This run uses the ASAP7 PDK with modified .lib files. The gates' delay, capacitance and power values were changed, so the results differ from those of the original ASAP7. The other PDK files (.lef, .gds, wire RC) are unchanged.

**src/rtl/pc_gen_if.sv**
```systemverilog
// Fetch-stage next-PC control bundle: hazard/EX/predecode requests in,
// fetch address and RAS status out.
interface pc_gen_if #(
  parameter int unsigned ADDR_WIDTH = 32
);
  logic                  stall_i;
  logic                  flush_i;
  logic [ADDR_WIDTH-1:0] flush_target_i;
  logic                  trap_i;
  logic [ADDR_WIDTH-1:0] trap_vector_i;
  logic                  call_i;
  logic [ADDR_WIDTH-1:0] call_target_i;
  logic                  ret_i;
  logic [ADDR_WIDTH-1:0] pc_o;
  logic                  redirect_o;
  logic                  ras_empty_o;
  logic                  ras_full_o;

  // Requesters (hazard unit, EX, predecoder) drive; fetch address flows back.
  modport master (
    output stall_i, flush_i, flush_target_i, trap_i, trap_vector_i,
           call_i, call_target_i, ret_i,
    input  pc_o, redirect_o, ras_empty_o, ras_full_o
  );

  modport slave (
    input  stall_i, flush_i, flush_target_i, trap_i, trap_vector_i,
           call_i, call_target_i, ret_i,
    output pc_o, redirect_o, ras_empty_o, ras_full_o
  );
endinterface

```
**src/rtl/pc_gen.sv**
```systemverilog
// Next-PC generator for fetch: prioritised source select (trap > flush >
// stall > ret > call > sequential) with a small circular return-address stack.
// All state updates on the falling clock edge.
module pc_gen #(
  parameter int unsigned                  ADDR_WIDTH   = 32,
  parameter logic [ADDR_WIDTH-1:0]        RESET_VECTOR = '0,
  parameter int unsigned                  INC          = 4,
  parameter int unsigned                  RAS_DEPTH    = 4
) (
  input  logic     clk_i,
  input  logic     rst_ni,
  pc_gen_if.slave  bus
);

  localparam int unsigned PW = (RAS_DEPTH > 1) ? $clog2(RAS_DEPTH) : 1;
  localparam int unsigned CW = $clog2(RAS_DEPTH + 1);
  localparam logic [CW-1:0] CNT_FULL = CW'(RAS_DEPTH);

  logic [ADDR_WIDTH-1:0] pc_q, pc_d;
  logic                  redirect_q, redirect_d;
  logic [PW-1:0]         tos_q, tos_d;
  logic [CW-1:0]         cnt_q, cnt_d;
  logic [ADDR_WIDTH-1:0] ras_q [RAS_DEPTH];
  logic [ADDR_WIDTH-1:0] ras_d [RAS_DEPTH];
  logic [ADDR_WIDTH-1:0] pc_inc;

  // Sequential address wraps modulo 2^ADDR_WIDTH by truncation.
  assign pc_inc = pc_q + ADDR_WIDTH'(INC);

  // Next-PC priority select and RAS push/pop bookkeeping.
  always_comb begin
    pc_d       = pc_q;
    redirect_d = 1'b0;
    tos_d      = tos_q;
    cnt_d      = cnt_q;
    ras_d      = ras_q;
    if (bus.trap_i) begin
      pc_d       = bus.trap_vector_i;
      cnt_d      = '0;
      redirect_d = 1'b1;
    end else if (bus.flush_i) begin
      pc_d       = bus.flush_target_i;
      redirect_d = 1'b1;
    end else if (bus.stall_i) begin
      // hold everything; call/ret are ignored while stalled
    end else if (bus.ret_i) begin
      // ret wins over a simultaneous call; empty stack falls back to pc+INC
      if (cnt_q != '0) begin
        pc_d  = ras_q[tos_q];
        tos_d = tos_q - PW'(1);
        cnt_d = cnt_q - CW'(1);
      end else begin
        pc_d = pc_inc;
      end
    end else if (bus.call_i) begin
      // when full the push lands on the oldest entry; count saturates
      tos_d        = tos_q + PW'(1);
      ras_d[tos_d] = pc_inc;
      pc_d         = bus.call_target_i;
      if (cnt_q != CNT_FULL) cnt_d = cnt_q + CW'(1);
    end else begin
      pc_d = pc_inc;
    end
  end

  // Control state: PC, redirect flag, stack pointer and occupancy.
  always_ff @(negedge clk_i or negedge rst_ni) begin
    if (!rst_ni) begin
      pc_q       <= RESET_VECTOR;
      redirect_q <= 1'b0;
      tos_q      <= '0;
      cnt_q      <= '0;
    end else begin
      pc_q       <= pc_d;
      redirect_q <= redirect_d;
      tos_q      <= tos_d;
      cnt_q      <= cnt_d;
    end
  end

  // Stack entries carry no reset; occupancy alone defines validity.
  always_ff @(negedge clk_i) begin
    ras_q <= ras_d;
  end

  assign bus.pc_o        = pc_q;
  assign bus.redirect_o  = redirect_q;
  assign bus.ras_empty_o = (cnt_q == '0);
  assign bus.ras_full_o  = (cnt_q == CNT_FULL);

endmodule

```
**src/flat_wrapper.sv**
```systemverilog
// flat-port wrapper written by rule: the top's interface ports become plain ports
module pc_gen_flat 
#(
  parameter int unsigned                  ADDR_WIDTH   = 32,
  parameter logic [ADDR_WIDTH-1:0]        RESET_VECTOR = '0,
  parameter int unsigned                  INC          = 4,
  parameter int unsigned                  RAS_DEPTH    = 4
)
  (clk_i, rst_ni, bus_stall_i, bus_flush_i, bus_flush_target_i, bus_trap_i, bus_trap_vector_i, bus_call_i, bus_call_target_i, bus_ret_i, bus_pc_o, bus_redirect_o, bus_ras_empty_o, bus_ras_full_o);
  pc_gen_if #(.ADDR_WIDTH(ADDR_WIDTH)) bus_i ();
  input  logic clk_i;
  input  logic rst_ni;
  input wire logic [$bits(bus_i.stall_i)-1:0] bus_stall_i;
  input wire logic [$bits(bus_i.flush_i)-1:0] bus_flush_i;
  input wire logic [$bits(bus_i.flush_target_i)-1:0] bus_flush_target_i;
  input wire logic [$bits(bus_i.trap_i)-1:0] bus_trap_i;
  input wire logic [$bits(bus_i.trap_vector_i)-1:0] bus_trap_vector_i;
  input wire logic [$bits(bus_i.call_i)-1:0] bus_call_i;
  input wire logic [$bits(bus_i.call_target_i)-1:0] bus_call_target_i;
  input wire logic [$bits(bus_i.ret_i)-1:0] bus_ret_i;
  output wire logic [$bits(bus_i.pc_o)-1:0] bus_pc_o;
  output wire logic [$bits(bus_i.redirect_o)-1:0] bus_redirect_o;
  output wire logic [$bits(bus_i.ras_empty_o)-1:0] bus_ras_empty_o;
  output wire logic [$bits(bus_i.ras_full_o)-1:0] bus_ras_full_o;
  assign bus_i.stall_i = bus_stall_i;
  assign bus_i.flush_i = bus_flush_i;
  assign bus_i.flush_target_i = bus_flush_target_i;
  assign bus_i.trap_i = bus_trap_i;
  assign bus_i.trap_vector_i = bus_trap_vector_i;
  assign bus_i.call_i = bus_call_i;
  assign bus_i.call_target_i = bus_call_target_i;
  assign bus_i.ret_i = bus_ret_i;
  assign bus_pc_o = bus_i.pc_o;
  assign bus_redirect_o = bus_i.redirect_o;
  assign bus_ras_empty_o = bus_i.ras_empty_o;
  assign bus_ras_full_o = bus_i.ras_full_o;
  pc_gen #(.ADDR_WIDTH(ADDR_WIDTH), .RESET_VECTOR(RESET_VECTOR), .INC(INC), .RAS_DEPTH(RAS_DEPTH)) u_core (.clk_i(clk_i), .rst_ni(rst_ni), .bus(bus_i));
endmodule
```
**config.mk**
```make
export PLATFORM = asap7
export DESIGN_NAME = pc_gen_flat
export DESIGN_NICKNAME = d
export VERILOG_FILES = /design/src/rtl/pc_gen_if.sv /design/src/rtl/pc_gen.sv /design/src/flat_wrapper.sv
export SDC_FILE = /design/constraint.sdc
export NUM_CORES = 1
export LEC_CHECK = 0
export BUFFER_PORTS_ARGS = -buffer_cell BUFx2_ASAP7_75t_R
export CAP_MARGIN = 20
export CORE_ASPECT_RATIO = 1.4
export CORE_UTILIZATION = 45
export CORNER = WC
export DETAILED_ROUTE_END_ITERATION = 10
export PLACE_DENSITY = 0.69
export REMOVE_ABC_BUFFERS = 1
export SLEW_MARGIN = 15
export SYNTH_ARGS = -nofsm -noshare
export SYNTH_HDL_FRONTEND = slang
export SYNTH_SLANG_ARGS = --single-unit
export WC_NLDM_LIB_FILES = /design/modified/asap7sc7p5t_AO_RVT_SS_nldm_211120.lib /design/modified/asap7sc7p5t_INVBUF_RVT_SS_nldm_220122.lib /design/modified/asap7sc7p5t_OA_RVT_SS_nldm_211120.lib /design/modified/asap7sc7p5t_SIMPLE_RVT_SS_nldm_211120.lib /design/modified/asap7sc7p5t_SEQ_RVT_SS_nldm_220123.lib
```
**constraint.sdc**
```tcl
# times in ps, capacitances in fF
create_clock -name clk_i -period 760 [get_ports clk_i]
set_clock_uncertainty 10 [all_clocks]
set_input_delay 152 -clock clk_i [delete_from_list [all_inputs] [get_ports clk_i]]
set_output_delay 152 -clock clk_i [all_outputs]
set_load 10 [all_outputs]
```
**asap7_excerpts/config.mk**
```make
# Excerpt of asap7/config.mk
# A value set with ?= is a default, which the design's own settings replace.
export DONT_USE_CELLS          = *x1p*_ASAP7* *xp*_ASAP7*
export DONT_USE_CELLS          += SDF* ICG*
export MIN_ROUTING_LAYER       ?= M2
export MIN_CLK_ROUTING_LAYER   ?= M4
export MAX_ROUTING_LAYER       ?= M7
```
**asap7_excerpts/tech.lef**
```lef
# Excerpt of asap7/lef/asap7_tech_1x_201209.lef
LAYER M1
  TYPE ROUTING ;
  DIRECTION VERTICAL ;
  PITCH 0.036 ;
  WIDTH 0.018 ;
END M1
LAYER M2
  TYPE ROUTING ;
  DIRECTION HORIZONTAL ;
  WIDTH 0.018 ;
  PITCH 0.045 0.036 ;
END M2
LAYER M3
  TYPE ROUTING ;
  DIRECTION VERTICAL ;
  PITCH 0.036 ;
  WIDTH 0.018 ;
END M3
LAYER M4
  TYPE ROUTING ;
  DIRECTION HORIZONTAL ;
  PITCH 0.048 ;
  WIDTH 0.024 ;
END M4
LAYER M5
  TYPE ROUTING ;
  DIRECTION VERTICAL ;
  PITCH 0.048 ;
  WIDTH 0.024 ;
END M5
LAYER M6
  TYPE ROUTING ;
  DIRECTION HORIZONTAL ;
  PITCH 0.064 ;
  WIDTH 0.032 ;
END M6
LAYER M7
  TYPE ROUTING ;
  DIRECTION VERTICAL ;
  PITCH 0.064 ;
  WIDTH 0.032 ;
  TYPE ROUTING ;
  DIRECTION VERTICAL ;
END M7
# Excerpt of asap7/lef/asap7sc7p5t_28_R_1x_220121a.lef
SITE asap7sc7p5t
  CLASS CORE ;
  SIZE 0.054 BY 0.270 ;
END asap7sc7p5t
```
**asap7_excerpts/setRC.tcl**
```tcl
# Excerpt of asap7/setRC.tcl
# kohm/um and fF/um, for estimates until the routed wires are extracted.
set_layer_rc -layer M2 -resistance 4.62311E-02 -capacitance 1.84542E-01
set_layer_rc -layer M3 -resistance 3.63251E-02 -capacitance 1.53955E-01
set_layer_rc -layer M4 -resistance 2.03083E-02 -capacitance 1.89434E-01
set_layer_rc -layer M5 -resistance 1.93005E-02 -capacitance 1.71593E-01
set_layer_rc -layer M6 -resistance 1.18619E-02 -capacitance 1.76146E-01
set_layer_rc -layer M7 -resistance 1.25311E-02 -capacitance 1.47030E-01
set_wire_rc -signal -resistance 3.23151E-02 -capacitance 1.73323E-01
set_wire_rc -clock -resistance 5.13971E-02 -capacitance 1.44549E-01
```
**asap7_excerpts/modified/cells.lib**
```liberty
/* modified .lib (not the original values) */
/* An excerpt, not the whole library; the values are the modified ones that the flow read. It holds,
   for a selection of cell families, the type with the most instances after synthesis (run 1). The
   tables are samples, cut to their first index points. All files have the units and conditions of
   the first. Other cells, attributes and tables are omitted. */
/* /design/modified/asap7sc7p5t_AO_RVT_SS_nldm_211120.lib (modified) */
library (asap7sc7p5t_AO_RVT_SS_nldm_211120) {
  delay_model : table_lookup;
  capacitive_load_unit (1,ff);
  leakage_power_unit : "1pW";
  time_unit : "1ps";
  voltage_unit : "1V";
  input_threshold_pct_fall : 50;
  input_threshold_pct_rise : 50;
  nom_voltage : 0.63;
  output_threshold_pct_fall : 50;
  output_threshold_pct_rise : 50;
  slew_lower_threshold_pct_fall : 10;
  slew_lower_threshold_pct_rise : 10;
  slew_upper_threshold_pct_fall : 90;
  slew_upper_threshold_pct_rise : 90;
  lu_table_template (delay_template_7x7_x1) {
    variable_1 : input_net_transition;
    variable_2 : total_output_net_capacitance;
  }
  power_lut_template (power_template_7x7_x1) {
    variable_1 : input_transition_time;
    variable_2 : total_output_net_capacitance;
  }
  cell (AO21x1_ASAP7_75t_R) {
    area : 0.08748;
    leakage_power () {
      value : 941.386;
    }
    pin (Y) {
      direction : output;
      function : "(A1 * A2) + (B)";
      max_capacitance : 46.08;
      timing () {
        related_pin : "A1";
        timing_sense : positive_unate;
        timing_type : combinational;
        cell_rise (delay_template_7x7_x1) {
          index_1 ("5, 10, 20");
          index_2 ("0.72, 1.44, 2.88");
          values ( \
            "34.5879, 41.9479, 55.508", \
            "36.3578, 43.7223, 57.2804", \
            "39.7812, 47.0975, 60.6602" \
          );
        }
      }
      internal_power () {
        related_pin : "B";
        when : "(!A1 * !A2)";
        rise_power (power_template_7x7_x1) {
          index_1 ("5, 10, 20");
          index_2 ("0.72, 1.44, 2.88");
          values ( \
            "0.0957782, 0.0989202, 0.101321", \
            "0.0930038, 0.0962674, 0.0988955", \
            "0.0879028, 0.0907904, 0.0940601" \
          );
        }
      }
    }
    pin (A1) {
      direction : input;
      capacitance : 0.524796;
      rise_capacitance : 0.524796;
      fall_capacitance : 0.517201;
    }
    pin (A2) {
      direction : input;
      capacitance : 0.538817;
      rise_capacitance : 0.538574;
      fall_capacitance : 0.538817;
    }
    pin (B) {
      direction : input;
      capacitance : 0.539724;
      rise_capacitance : 0.535848;
      fall_capacitance : 0.539724;
    }
  }
}
/* /design/modified/asap7sc7p5t_INVBUF_RVT_SS_nldm_220122.lib (modified) */
library (asap7sc7p5t_INVBUF_RVT_SS_nldm_211120) {
  lu_table_template (delay_template_7x7_x1) {
    variable_1 : input_net_transition;
    variable_2 : total_output_net_capacitance;
  }
  cell (BUFx2_ASAP7_75t_R) {
    area : 0.0729;
    leakage_power () {
      value : 1206.98;
    }
    pin (Y) {
      direction : output;
      function : "A";
      max_capacitance : 92.16;
      timing () {
        related_pin : "A";
        timing_sense : positive_unate;
        timing_type : combinational;
        cell_rise (delay_template_7x7_x1) {
          index_1 ("5, 10");
          index_2 ("1.44, 2.88, 5.76");
          values ( \
            "26.1156, 31.7841, 42.121", \
            "28.1455, 33.8394, 44.0699" \
          );
        }
      }
    }
    pin (A) {
      direction : input;
      capacitance : 0.602735;
      rise_capacitance : 0.602735;
      fall_capacitance : 0.602586;
    }
  }
  cell (INVx1_ASAP7_75t_R) {
    area : 0.04374;
    leakage_power () {
      value : 374.794;
    }
    pin (Y) {
      direction : output;
      function : "!A";
      max_capacitance : 46.08;
      timing () {
        related_pin : "A";
        timing_sense : negative_unate;
        timing_type : combinational;
        cell_rise (delay_template_7x7_x1) {
          index_1 ("5, 10, 20");
          index_2 ("0.72, 1.44, 2.88");
          values ( \
            "12.6188, 18.5716, 30.3259", \
            "14.866, 20.8599, 32.6277", \
            "19.3167, 25.4366, 37.2308" \
          );
        }
      }
    }
    pin (A) {
      direction : input;
      capacitance : 0.723457;
      rise_capacitance : 0.723457;
      fall_capacitance : 0.72264;
    }
  }
}
/* /design/modified/asap7sc7p5t_OA_RVT_SS_nldm_211120.lib (modified) */
library (asap7sc7p5t_OA_RVT_SS_nldm_211120) {
  lu_table_template (delay_template_7x7_x1) {
    variable_1 : input_net_transition;
    variable_2 : total_output_net_capacitance;
  }
  cell (OA211x2_ASAP7_75t_R) {
    area : 0.11664;
    leakage_power () {
      value : 1167.25;
    }
    pin (Y) {
      direction : output;
      function : "(A1 * B * C) + (A2 * B * C)";
      max_capacitance : 92.16;
      timing () {
        related_pin : "A1";
        timing_sense : positive_unate;
        timing_type : combinational;
        cell_rise (delay_template_7x7_x1) {
          index_1 ("5, 10");
          index_2 ("1.44, 2.88");
          values ( \
            "63.9393, 74.9657", \
            "66.2842, 77.2835" \
          );
        }
      }
    }
    pin (A1) {
      direction : input;
      capacitance : 0.511345;
      rise_capacitance : 0.508561;
      fall_capacitance : 0.511345;
    }
    pin (A2) {
      direction : input;
      capacitance : 0.543985;
      rise_capacitance : 0.543985;
      fall_capacitance : 0.543477;
    }
    pin (B) {
      direction : input;
      capacitance : 0.412384;
      rise_capacitance : 0.412384;
      fall_capacitance : 0.406727;
    }
    pin (C) {
      direction : input;
      capacitance : 0.423926;
      rise_capacitance : 0.423926;
      fall_capacitance : 0.416144;
    }
  }
}
/* /design/modified/asap7sc7p5t_SIMPLE_RVT_SS_nldm_211120.lib (modified) */
library (asap7sc7p5t_SIMPLE_RVT_SS_nldm_211120) {
  lu_table_template (delay_template_7x7_x1) {
    variable_1 : input_net_transition;
    variable_2 : total_output_net_capacitance;
  }
  power_lut_template (power_template_7x7_x1) {
    variable_1 : input_transition_time;
    variable_2 : total_output_net_capacitance;
  }
  cell (AND2x2_ASAP7_75t_R) {
    area : 0.08748;
    leakage_power () {
      value : 1332.49;
    }
    pin (Y) {
      direction : output;
      function : "(A * B)";
      max_capacitance : 92.16;
      timing () {
        related_pin : "A";
        timing_sense : positive_unate;
        timing_type : combinational;
        cell_rise (delay_template_7x7_x1) {
          index_1 ("5, 10");
          index_2 ("1.44, 2.88");
          values ( \
            "31.7314, 38.0939", \
            "33.3304, 39.6898" \
          );
        }
      }
    }
    pin (A) {
      direction : input;
      capacitance : 0.563845;
      rise_capacitance : 0.563845;
      fall_capacitance : 0.550814;
    }
    pin (B) {
      direction : input;
      capacitance : 0.617889;
      rise_capacitance : 0.617259;
      fall_capacitance : 0.617889;
    }
  }
  cell (FAx1_ASAP7_75t_R) {
    area : 0.20412;
    leakage_power () {
      value : 2069.33;
    }
    pin (CON) {
      direction : output;
      function : "(!A * !B) + (!A * !CI) + (!B * !CI)";
      max_capacitance : 46.08;
      timing () {
        related_pin : "A";
        timing_sense : negative_unate;
        timing_type : combinational;
        cell_rise (delay_template_7x7_x1) {
          index_1 ("5, 10");
          index_2 ("0.72, 1.44, 2.88");
          values ( \
            "27.8631, 36.7768, 54.4545", \
            "29.4907, 38.4317, 56.1516" \
          );
        }
      }
    }
    pin (SN) {
      direction : output;
      function : "(A * B * !CI) + (A * !B * CI) + (!A * B * CI) + (!A * !B * !CI)";
      max_capacitance : 46.08;
    }
    pin (A) {
      direction : input;
      capacitance : 1.95045;
      rise_capacitance : 1.95045;
      fall_capacitance : 1.94662;
    }
    pin (B) {
      direction : input;
      capacitance : 2.13413;
      rise_capacitance : 2.13295;
      fall_capacitance : 2.13413;
    }
    pin (CI) {
      direction : input;
      capacitance : 1.61948;
      rise_capacitance : 1.61414;
      fall_capacitance : 1.61948;
    }
  }
  cell (NAND2x1_ASAP7_75t_R) {
    area : 0.08748;
    leakage_power () {
      value : 591.542;
    }
    pin (Y) {
      direction : output;
      function : "(!A) + (!B)";
      max_capacitance : 46.08;
      timing () {
        related_pin : "A";
        timing_sense : negative_unate;
        timing_type : combinational;
        cell_rise (delay_template_7x7_x1) {
          index_1 ("5, 10");
          index_2 ("0.72, 1.44, 2.88");
          values ( \
            "16.6058, 21.8713, 32.1804", \
            "18.4298, 23.7405, 34.0924" \
          );
        }
      }
    }
    pin (A) {
      direction : input;
      capacitance : 0.989642;
      rise_capacitance : 0.989642;
      fall_capacitance : 0.954889;
    }
    pin (B) {
      direction : input;
      capacitance : 0.989155;
      rise_capacitance : 0.989057;
      fall_capacitance : 0.989155;
    }
  }
  cell (NOR2x1_ASAP7_75t_R) {
    area : 0.08748;
    leakage_power () {
      value : 554.537;
    }
    pin (Y) {
      direction : output;
      function : "(!A * !B)";
      max_capacitance : 46.08;
      timing () {
        related_pin : "A";
        timing_sense : negative_unate;
        timing_type : combinational;
        cell_rise (delay_template_7x7_x1) {
          index_1 ("5, 10, 20");
          index_2 ("0.72, 1.44, 2.88");
          values ( \
            "13.9447, 18.5948, 27.7935", \
            "15.5768, 20.2614, 29.4979", \
            "18.4022, 23.1218, 32.4145" \
          );
        }
      }
      internal_power () {
        related_pin : "B";
        rise_power (power_template_7x7_x1) {
          index_1 ("5, 10");
          index_2 ("0.72, 1.44");
          values ( \
            "0.245316, 0.248887", \
            "0.238739, 0.243022" \
          );
        }
      }
    }
    pin (A) {
      direction : input;
      capacitance : 1.24107;
      rise_capacitance : 1.20528;
      fall_capacitance : 1.24107;
    }
    pin (B) {
      direction : input;
      capacitance : 1.26146;
      rise_capacitance : 1.26146;
      fall_capacitance : 1.25919;
    }
  }
  cell (OR3x1_ASAP7_75t_R) {
    area : 0.08748;
    leakage_power () {
      value : 781.131;
    }
    pin (Y) {
      direction : output;
      function : "(A) + (B) + (C)";
      max_capacitance : 46.08;
      timing () {
        related_pin : "A";
        timing_sense : positive_unate;
        timing_type : combinational;
        cell_rise (delay_template_7x7_x1) {
          index_1 ("5, 10");
          index_2 ("0.72, 1.44");
          values ( \
            "18.4808, 23.1626", \
            "20.1562, 24.861" \
          );
        }
      }
    }
    pin (A) {
      direction : input;
      capacitance : 0.604097;
      rise_capacitance : 0.604097;
      fall_capacitance : 0.603283;
    }
    pin (B) {
      direction : input;
      capacitance : 0.561993;
      rise_capacitance : 0.55474;
      fall_capacitance : 0.561993;
    }
    pin (C) {
      direction : input;
      capacitance : 0.562566;
      rise_capacitance : 0.552739;
      fall_capacitance : 0.562566;
    }
  }
  cell (TIEHIx1_ASAP7_75t_R) {
    area : 0.04374;
    leakage_power () {
      value : 0.654542;
    }
    pin (H) {
      direction : output;
      function : "1";
    }
  }
  cell (XNOR2x2_ASAP7_75t_R) {
    area : 0.16038;
    leakage_power () {
      value : 1279.18;
    }
    pin (Y) {
      direction : output;
      function : "(A * B) + (!A * !B)";
      max_capacitance : 92.16;
      timing () {
        related_pin : "A";
        timing_sense : positive_unate;
        timing_type : combinational;
        when : "B";
        cell_rise (delay_template_7x7_x1) {
          index_1 ("5, 10, 20");
          index_2 ("1.44, 2.88");
          values ( \
            "34.4817, 40.8453", \
            "35.9127, 42.2786", \
            "38.7331, 45.0873" \
          );
        }
      }
    }
    pin (A) {
      direction : input;
      capacitance : 0.884147;
      rise_capacitance : 0.883349;
      fall_capacitance : 0.884147;
    }
    pin (B) {
      direction : input;
      capacitance : 0.841615;
      rise_capacitance : 0.841615;
      fall_capacitance : 0.758175;
    }
  }
}
/* /design/modified/asap7sc7p5t_SEQ_RVT_SS_nldm_220123.lib (modified) */
library (asap7sc7p5t_SEQ_RVT_SS_nldm_220123) {
  lu_table_template (delay_template_7x7) {
    variable_1 : input_net_transition;
    variable_2 : total_output_net_capacitance;
  }
  power_lut_template (passive_power_template_7x1) {
    variable_1 : input_transition_time;
  }
  cell (DFFLQNx1_ASAP7_75t_R) {
    area : 0.2916;
    leakage_power () {
      value : 1511.16;
    }
    pin (QN) {
      direction : output;
      function : "IQN";
      max_capacitance : 46.08;
      timing () {
        related_pin : "CLK";
        timing_sense : non_unate;
        timing_type : falling_edge;
        cell_rise (delay_template_7x7) {
          index_1 ("5, 10");
          index_2 ("0.72, 1.44");
          values ( \
            "118.607, 131.954", \
            "121.487, 134.832" \
          );
        }
      }
    }
    pin (CLK) {
      direction : input;
      capacitance : 0.459845;
      rise_capacitance : 0.459845;
      fall_capacitance : 0.457032;
      internal_power () {
        when : "(!D * !QN)";
        rise_power (passive_power_template_7x1) {
          index_1 ("5, 10, 20");
          values ( \
            "0.400966, 0.398927, 0.395463" \
          );
        }
      }
    }
    pin (D) {
      direction : input;
      capacitance : 0.529418;
      rise_capacitance : 0.529418;
      fall_capacitance : 0.523192;
    }
    ff (IQN,IQNN) {
      clocked_on : "!CLK";
      next_state : "!D";
    }
  }
}
```
The following results are with the modified .lib, not the original.
The excerpt's cells in the synthesized netlist (run 1) --
Cells by type:
- AO21x1 | number 239, area 20.908 um2
- DFFLQNx1 | number 128, area 37.325 um2
- INVx1 | number 107, area 4.680 um2
- NOR2x1 | number 101, area 8.835 um2
- AND2x2 | number 89, area 7.786 um2
- BUFx2 | number 89, area 6.488 um2
- NAND2x1 | number 52, area 4.549 um2
- OA211x2 | number 47, area 5.482 um2
- XNOR2x2 | number 22, area 3.528 um2
- OR3x1 | number 22, area 1.925 um2
- FAx1 | number 1, area 0.204 um2
- TIEHIx1 | number 1, area 0.044 um2
- other types (28) | number 199, area 34.350 um2
- total | number 1097, area 136.104 um2

The following results are with the modified .lib, not the original.
==> qor.tcl, run 1 <==
set qor(result_of_the_run) {finished with violations}
set qor(failed_checks) {negative setup slack}
set qor(mostFrequentLayoutCell) {AO21x1}
set qor(grtUsagem3_pct) 27.69
set qor(grt.total_usage_pct) 12.55
set qor(final_area_um2) 184.4
set qor(ys_ff_latch) 166
set qor(synth-seq-area-share_pct) 38.01
set qor(multiInputGateArea_um2) 75.28
set qor(syn2layout_area_growth_pct) 35.45
set qor(cell_area_after_synthesis_um2) 136.1
set qor(final.fill_count) 1524
set qor(cts_hold_buffers) 0
set qor(synth.lib_cells_used.distinct) 40
set qor(chipWidth_um) 16.70
set qor(critPathSlowestCell) {DFFASRHQNx1}
set qor(cts_tree) {built}
set qor(design.final.nets) 1583
set qor(post-route-worst-setup-slack_ps) -265.9
set qor(clkLatencyLatePin_ps) 170
set qor(globalRouteOverflowTotal) 0
set qor(critPathKind) {reg2out}
set qor(critical_path_data_arrival_time_ps) 864
set qor(async_sr_flop_fraction_pct) 22.89
set qor(detailroute.via_count) 12070
set qor(setup_violations) 175
set qor(netlist_instances) 1097
set qor(slew_headroom_pct) 41.85
set qor(power.share.sequential_pct) 33.8
set qor(place_congestion) 0.5834
set qor(critPathMaxFanout) 3
set qor(finalSetupTns_ps) -10268
set qor(pwr_density_cell_mw_per_mm2) 7014
set qor(detailedRoute.firstIterationViolations) 303
set qor(route.detailed.drc) 0
set qor(numClockSinks) 166
set qor(power.switching_fraction_pct) 28.30
set qor(rsz0062_at_grt) {true}
set qor(grt_most_used_layer) {M3}
set qor(fp-row-count) 75
set qor(path_cells) {NAND2x1 > NOR2x1 > BUFx6f}
set qor(crit_path_start_kind) {flip-flop}
set qor(pre_antenna_drt_iters) 6
set qor(floorplan.core_area_um2) 296.3
set qor(mostFrequentLayoutCells) {AO21x1, BUFx2, INVx1}
set qor(max_cap_viol_count) 0
set qor(post_route_cells_drive_above_1_share_pct) 44.30
set qor(path_clk_slew_ps) 20
set qor(worstHoldPathType) {reg2reg}
set qor(inserted_diodes) 0
set qor(combPwrFrac_pct) 42.9
set qor(grt_first_pass_wirelength_mm) 5.803
set qor(slowest_delay_ps) 181
set qor(max-clock-path-buffers) 2
set qor(place.port_buffers) 137
set qor(leakage_power_total_uw) 1.424
set qor(cp_top_family) {flip-flops}
set qor(synth_area_per_inst_um2) 0.1241
set qor(dpl_cell_area_um2) 159.1
set qor(yosys_warnings) 1
set qor(dp_hpwl_mm) 2.646
set qor(hold_viol) 0
set qor(global_route.usage.m2_pct) 26.38
set qor(final-max-slew-violation-count) 0
set qor(tritoncts.num_buffers) 17
set qor(detail-route-antenna-nets) 0
set qor(p_int_uw) 925.7
set qor(p_sw_uw) 365.9
set qor(place_worst_setup_slack_ps) -244.9
set qor(clock-root-buffer) {BUFx4}
set qor(die_area_um2) 377.0
set qor(initial_utilization_pct) 45.93
set qor(crit_required_ps) 598
set qor(clock_power_share_pct) 23.3
set qor(timing_worst_slew_pin_value_ps) 186.1
set qor(postSynth.topFlopCell) {DFFLQNx1}
set qor(grt_start_max_net_pins) 52
set qor(grt_pass1_vias) 10700
set qor(total_wire_length_after_detailed_routing_mm) 4.074
set qor(die_h_um) 22.58
set qor(worst_ir_drop_vdd_v) 0.002212
set qor(num_io_pins) 138
set qor(critical_path.endpoint_type) {primary output}
set qor(register_area_um2) 51.73
set qor(ctsHtreeMaxLevel) 4
set qor(routedWlPerCell_um) 2.481
set qor(viasPerCell) 7.352
set qor(grt.m4_usage_pct) 2.679
set qor(critical_path_buf_inv_count) 1
-- flip-flops by register name, indices dropped and copies added (netlist names) --
register / cells
u_core.bus.redirect_o: 1
u_core.bus.pc_o: 32
u_core.ras_q: 128
u_core.tos_q: 2
u_core.cnt_q: 3
-- repair_timing --
item	in CTS	in global routing
endpoints found under the setup margin	200	150
setup buffers	39	37
gates resized for setup	198	77
gates cloned	15	7
pin swaps	34	41
-- synth_stat cells (all sizes together) (16+ instances only) --
| cell type | number | area (um^2) |
|---|---|---|
| NOR2 | 101 | 8.835 |
| OA211 | 47 | 5.482 |
| BUF | 96 | 7.392 |
| AO32 | 16 | 1.866 |
| OR2 | 16 | 1.400 |
| DFFLQN | 128 | 37.32 |
| AND2 | 89 | 7.786 |
| AO21 | 239 | 20.91 |
| OR3 | 22 | 1.925 |
| DFFASRHQN | 38 | 14.41 |
| INV | 107 | 4.680 |
| AO221 | 32 | 4.680 |
| NAND2 | 52 | 4.549 |
| XNOR2 | 22 | 3.528 |
| OA21 | 28 | 2.858 |
-- per-layer routing --
metal	up-vias	wire, um
M1	4463	-
M2	6467	1285
M3	989	2120
M4	151	508
M5	2	159
M6	0	0
M7	-	0
-- power by group through the flow --
stage / registers [uW] / logic (uW) / clock network, uW
after floorplan: 450 / 368 / 9.12
after global placement: 443 / 491 / 9.12
after detailed placement: 444 / 493 / 9.12
after CTS: 436 / 536 / 302
after global routing: 441 / 571 / 311
final: 437 / 554 / 302
-- logic make-up (layout without fill, tap and decap cells) --
family	after synthesis	in the layout	synth area share, %
other	1	38	0.03214
buffers and inverters	203	561	8.870
AO/OA/AOI/OAI	390	390	29.43
XOR/XNOR	26	26	3.064
flip-flops	166	166	38.01
AND/OR/NAND/NOR	310	310	20.45
adder cells (fa/ha/maj)	1	1	0.1500
-- path summary, 6_finish.rpt --
kind | from | to | slack, ps | cells past startpoint
max in group asynchronous | rst_ni | u_core.bus.pc_o[25] | 302 | 2
max | u_core.cnt_q[0] | bus_ras_full_o | -266 | 3
min in group asynchronous | rst_ni | u_core.bus.pc_o[5] | 371 | 2
min | u_core.bus.pc_o[17] | u_core.bus.pc_o[17] | 168 | 2
max reg2reg | u_core.bus.pc_o[4] | u_core.ras_q[61] | -4 | 9
min reg2reg | u_core.bus.pc_o[17] | u_core.bus.pc_o[17] | 168 | 2
-- worst min-delay path, cell delays in order, from the launching register on --
cell and delay, ps:
DFFASRHQNx1 142, BUFx2 46, OAI22x1 25
-- stage by stage --
stage | hold WS (ps) | power, uW | std cells | util (%)
6_report | 168.3 | 1293 | 1642 | 62.21
4_1_cts | 168.1 | 1274 | 1603 | 60.01
2_1_floorplan | 157.0 | 826.8 | 1038 | -
5_1_grt | 171.5 | 1323 | 1642 | 62.21
3_3_place_gp | 169.8 | 943.3 | 1481 | 53.68
3_5_place_dp | 167.6 | 946.3 | 1481 | 53.68
-- cell type report --
class                           count  share of cell area [%]
Tie cell                           38                  0.9016
Clock buffer                       26                   2.784
Tap cell                          150                   2.373
Timing Repair Buffer              385                   21.28
Inverter                          106                   2.634
Multi-Input combinational cell    727                   40.83
Sequential cell                   166                   28.06
Clock inverter                     44                   1.131
No activity file was read; power rests on OpenSTA's default activity.
==> inputs of run 2 (changes only) <==
--- a/config.mk
+++ b/config.mk
@@ -5,13 +5,14 @@
 export SDC_FILE = /design/constraint.sdc
 export NUM_CORES = 1
 export LEC_CHECK = 0
+export ABC_AREA = 1
 export BUFFER_PORTS_ARGS = -buffer_cell BUFx2_ASAP7_75t_R
 export CAP_MARGIN = 20
 export CORE_ASPECT_RATIO = 1.4
 export CORE_UTILIZATION = 45
 export CORNER = WC
 export DETAILED_ROUTE_END_ITERATION = 10
-export PLACE_DENSITY = 0.69
+export PLACE_DENSITY = 0.68
 export REMOVE_ABC_BUFFERS = 1
 export SLEW_MARGIN = 15
 export SYNTH_ARGS = -nofsm -noshare
The following results are with the modified .lib, not the original.
==> run 2 against run 1 <==
Against the previous run:
- the flow still finishes with violations (negative setup slack)
- via count is 6.9% higher
- sequential power grew 9.6%
- count of clock-buffer cells in the layout fell by 8
- total power up 21%
- routed wire length rose by 13%
- global-route usage increased by 0.58 points
- core utilization up 0.74 points
- clock power up 19%
- final cell count up 11%
- sequential share of layout area decreased by 2.8 points
- cell area is 11% higher
==> qor.tcl, run 2 <==
set qor(worstHoldPathType) {reg2reg}
set qor(initial_utilization_pct) 45.35
set qor(ff2ff_setup_slack_ps) 21
set qor(result_of_the_run) {finished with violations}
set qor(crit_path_start) {u_core.cnt_q[2]}
set qor(path_clk_slew_ps) 21
set qor(synth_compound_gate_area_share_pct) 19.59
set qor(dpl_cell_area_um2) 169.2
set qor(critical_path_data_arrival_time_ps) 843
set qor(fp-row-count) 79
set qor(num_io_pins) 138
set qor(cell_type_contributing_the_most_total_cell_area_after_synthesis) {DFFLQNx1}
set qor(detailedRoute.firstIterationViolations) 202
set qor(combinational_family_with_the_most_area_after_synthesis) {simple AND/OR/NAND/NOR gates}
set qor(netlist_instances) 1265
set qor(synth_area_per_inst_um2) 0.1169
set qor(dp_hpwl_mm) 2.674
set qor(post-synth-top-count-cell) {NAND2x1}
set qor(pwr_density_cell_mw_per_mm2) 7595
set qor(critPathMaxFanout) 2
set qor(detail-route-antenna-nets) 0
set qor(synth_common_cells) {NAND2x1, INVx1, NOR2x1}
set qor(chipWidth_um) 17.32
set qor(failed_checks) {negative setup slack}
set qor(path_cells) {INVx1 > AND3x1 > BUFx6f}
set qor(mostFrequentLayoutCell) {BUFx2}
set qor(total_wire_length_after_detailed_routing_mm) 4.596
set qor(critPathKind) {reg2out}
set qor(tritoncts.num_buffers) 17
set qor(viasPerCell) 7.078
set qor(mostFrequentLayoutCells) {BUFx2, INVx1, NAND2x1}
set qor(yosys_warnings) 1
set qor(critPathSlowestCell) {DFFASRHQNx1}
set qor(critical_path.endpoint_type) {primary output}
set qor(slew_headroom_pct) 29.76
set qor(place_congestion) 0.5649
set qor(floorplan.core_area_um2) 326.0
set qor(slowest_delay_ps) 164
set qor(setup_violations) 197
set qor(timing_worst_slew_pin_value_ps) 224.8
set qor(grt.total_usage_pct) 13.12
set qor(max_cap_viol_count) 0
set qor(registers.top_by_ff_count) {u_core.ras_q}
set qor(final_area_um2) 205.2
set qor(yosys.area_share.adder_pct) 0.1381
set qor(clkLatencyLatePin_ps) 156
set qor(synth.lib_cells_used.distinct) 33
set qor(finalSetupTns_ps) -12209
set qor(rsz0062_at_grt) {true}
set qor(ys_ff_latch) 166
set qor(die_area_um2) 406.0
set qor(numClockSinks) 166
set qor(async_sr_flop_fraction_pct) 22.89
set qor(final_non_filler_cells) 1823
set qor(globalRouteOverflowTotal) 0
set qor(post_route_cells_drive_above_1_share_pct) 42.04
set qor(path_depth) 3
set qor(hold_viol) 0
set qor(inserted_diodes) 0
set qor(cp_top_family) {flip-flops}
set qor(worst_r2r_path_depth) 9
set qor(numPlacedInstances) 1647
set qor(final.fill_count) 1656
set qor(routedWlPerCell_um) 2.521
set qor(critical_path.reg2reg.endpoint) {u_core.ras_q[116]}
set qor(crit_required_ps) 598
set qor(ctsHtreeMaxLevel) 4
set qor(synth_top_area_share_pct) 25.25
set qor(synth.top_cells.by_area) {DFFLQNx1, NAND2x1, DFFASRHQNx1, NOR2x1, AO21x1}
set qor(grt_pass1_vias) 11560
set qor(syn2layout_area_growth_pct) 38.79
set qor(die_h_um) 23.45
set qor(fin_hold_ws_ps) 161.5
set qor(max-clock-path-buffers) 2
set qor(final-max-slew-violation-count) 0
set qor(critPathCapture) {bus_ras_full_o}
set qor(post-route-worst-setup-slack_ps) -245.1
set qor(leakage_power_total_uw) 1.572
set qor(yosys.area_share.xor_xnor_pct) 2.387
set qor(grt_start_max_net_pins) 30
set qor(flip_flop_count_of_the_largest_register_after_layout) 128
set qor(synth-seq-area-share_pct) 34.99
set qor(timing.rr.start) {u_core.bus.pc_o[2]}
set qor(postSynth.topFlopCell) {DFFLQNx1}
set qor(worst_ir_drop_vdd_v) 0.002712
set qor(design.final.nets) 1756
set qor(cts_tree) {built}
set qor(grt_first_pass_wirelength_mm) 6.505
set qor(place_worst_setup_slack_ps) -205.9
set qor(crit_path_start_kind) {flip-flop}
set qor(pre_antenna_drt_iters) 4
set qor(clock-root-buffer) {BUFx8}
set qor(synth_simple_gate_area_share_pct) 33.06
set qor(place.port_buffers) 137
set qor(cell_area_after_synthesis_um2) 147.8
set qor(critical_path_buf_inv_count) 2
set qor(route.detailed.drc) 0
set qor(detailroute.via_count) 12900
## run 2: cell count changes after synthesis, moves of 19 or more
cell	previous run	this run
AND2x2	89	33
XNOR2x2	22	1
AO21x1	239	130
INVx1	107	175
AO221x1	31	0
NOR2x1	101	133
BUFx2	89	46
OA211x2	47	0
NAND2x1	52	198
AOI21x1	3	34
OA21x2	28	105
OR4x1	5	24
AND3x1	9	98
## run 2: power by group
group | total (uW) | internal, uW | switching (uW)
Clock | 359 | 239 | 121
Combinational | 720 | 422 | 297
Sequential | 479 | 407 | 71.6
## run 2: area by class of cell
type                            instances  area (um^2)  share of cell area, %
Multi-Input combinational cell        846        88.25                  43.01
Inverter                              180        8.471                  4.128
Tie cell                               38        1.662                 0.8101
Tap cell                              158        4.607                  2.245
Clock inverter                         52        3.149                  1.535
Clock buffer                           18        5.570                  2.714
Sequential cell                       166        51.73                  25.21
Timing Repair Buffer                  365        41.74                  20.34
## run 2: worst min path at each step
stage                       startpoint                  to  slack [ps]  cells after the start
floorplan           u_core.bus.pc_o[0]  u_core.bus.pc_o[0]         151                      2
global placement    u_core.bus.pc_o[0]  u_core.bus.pc_o[0]         160                      2
detailed placement  u_core.bus.pc_o[0]  u_core.bus.pc_o[0]         158                      2
CTS                 u_core.bus.pc_o[0]  u_core.bus.pc_o[0]         162                      2
global route        u_core.bus.pc_o[0]  u_core.bus.pc_o[0]         172                      2
finish              u_core.bus.pc_o[0]  u_core.bus.pc_o[0]         162                      2
## run 2: metal layers
| metal | global-route usage [%] | routed length (um) | vias to the layer above |
|---|---|---|---|
| M1 | - | - | 4761 |
| M2 | 27.22 | 1411 | 6979 |
| M3 | 29.35 | 2441 | 1037 |
| M4 | 3.514 | 593 | 125 |
| M5 | 3.283 | 146 | 2 |
| M6 | 0 | 3 | 0 |
| M7 | 0 | 0 | - |
## run 2: what timing repair did
item / CTS / global route
gates cloned: 37 / 9
setup buffers: 43 / 30
setup endpoints to repair: 198 / 195
pin swaps: 47 / 29
resized for setup: 288 / 116
hold buffers: 0 / 0
## run 2: kinds of logic after synthesis
kind of cell               after synthesis
DFF                                    166
AOI/OAI and AO/OA                      291
adders and majority gates                1
xor gates and xnor gates                22
other                                    1
buffers and inverters                  254
and+or+nand+nor                        530
## run 2: per-stage QoR
| stage | utilization [%] | power, uW |
|---|---|---|
| global route | 62.95 | 1592 |
| detailed placement | 51.91 | 1098 |
| floorplan | - | 1002 |
| finish | 62.95 | 1558 |
| CTS | 60.44 | 1504 |
| global placement | 51.91 | 1095 |
## run 2: worst register-to-register path: stages, from the launching register on
cell	delay (ps)
DFFASRHQNx1	153
BUFx2	68
NOR2x2	42
NAND2x2	48
NOR2x2	58
NAND3x1	81
NAND2x1	47
NAND2x1	93
NAND2x2	28
OA21x2	58
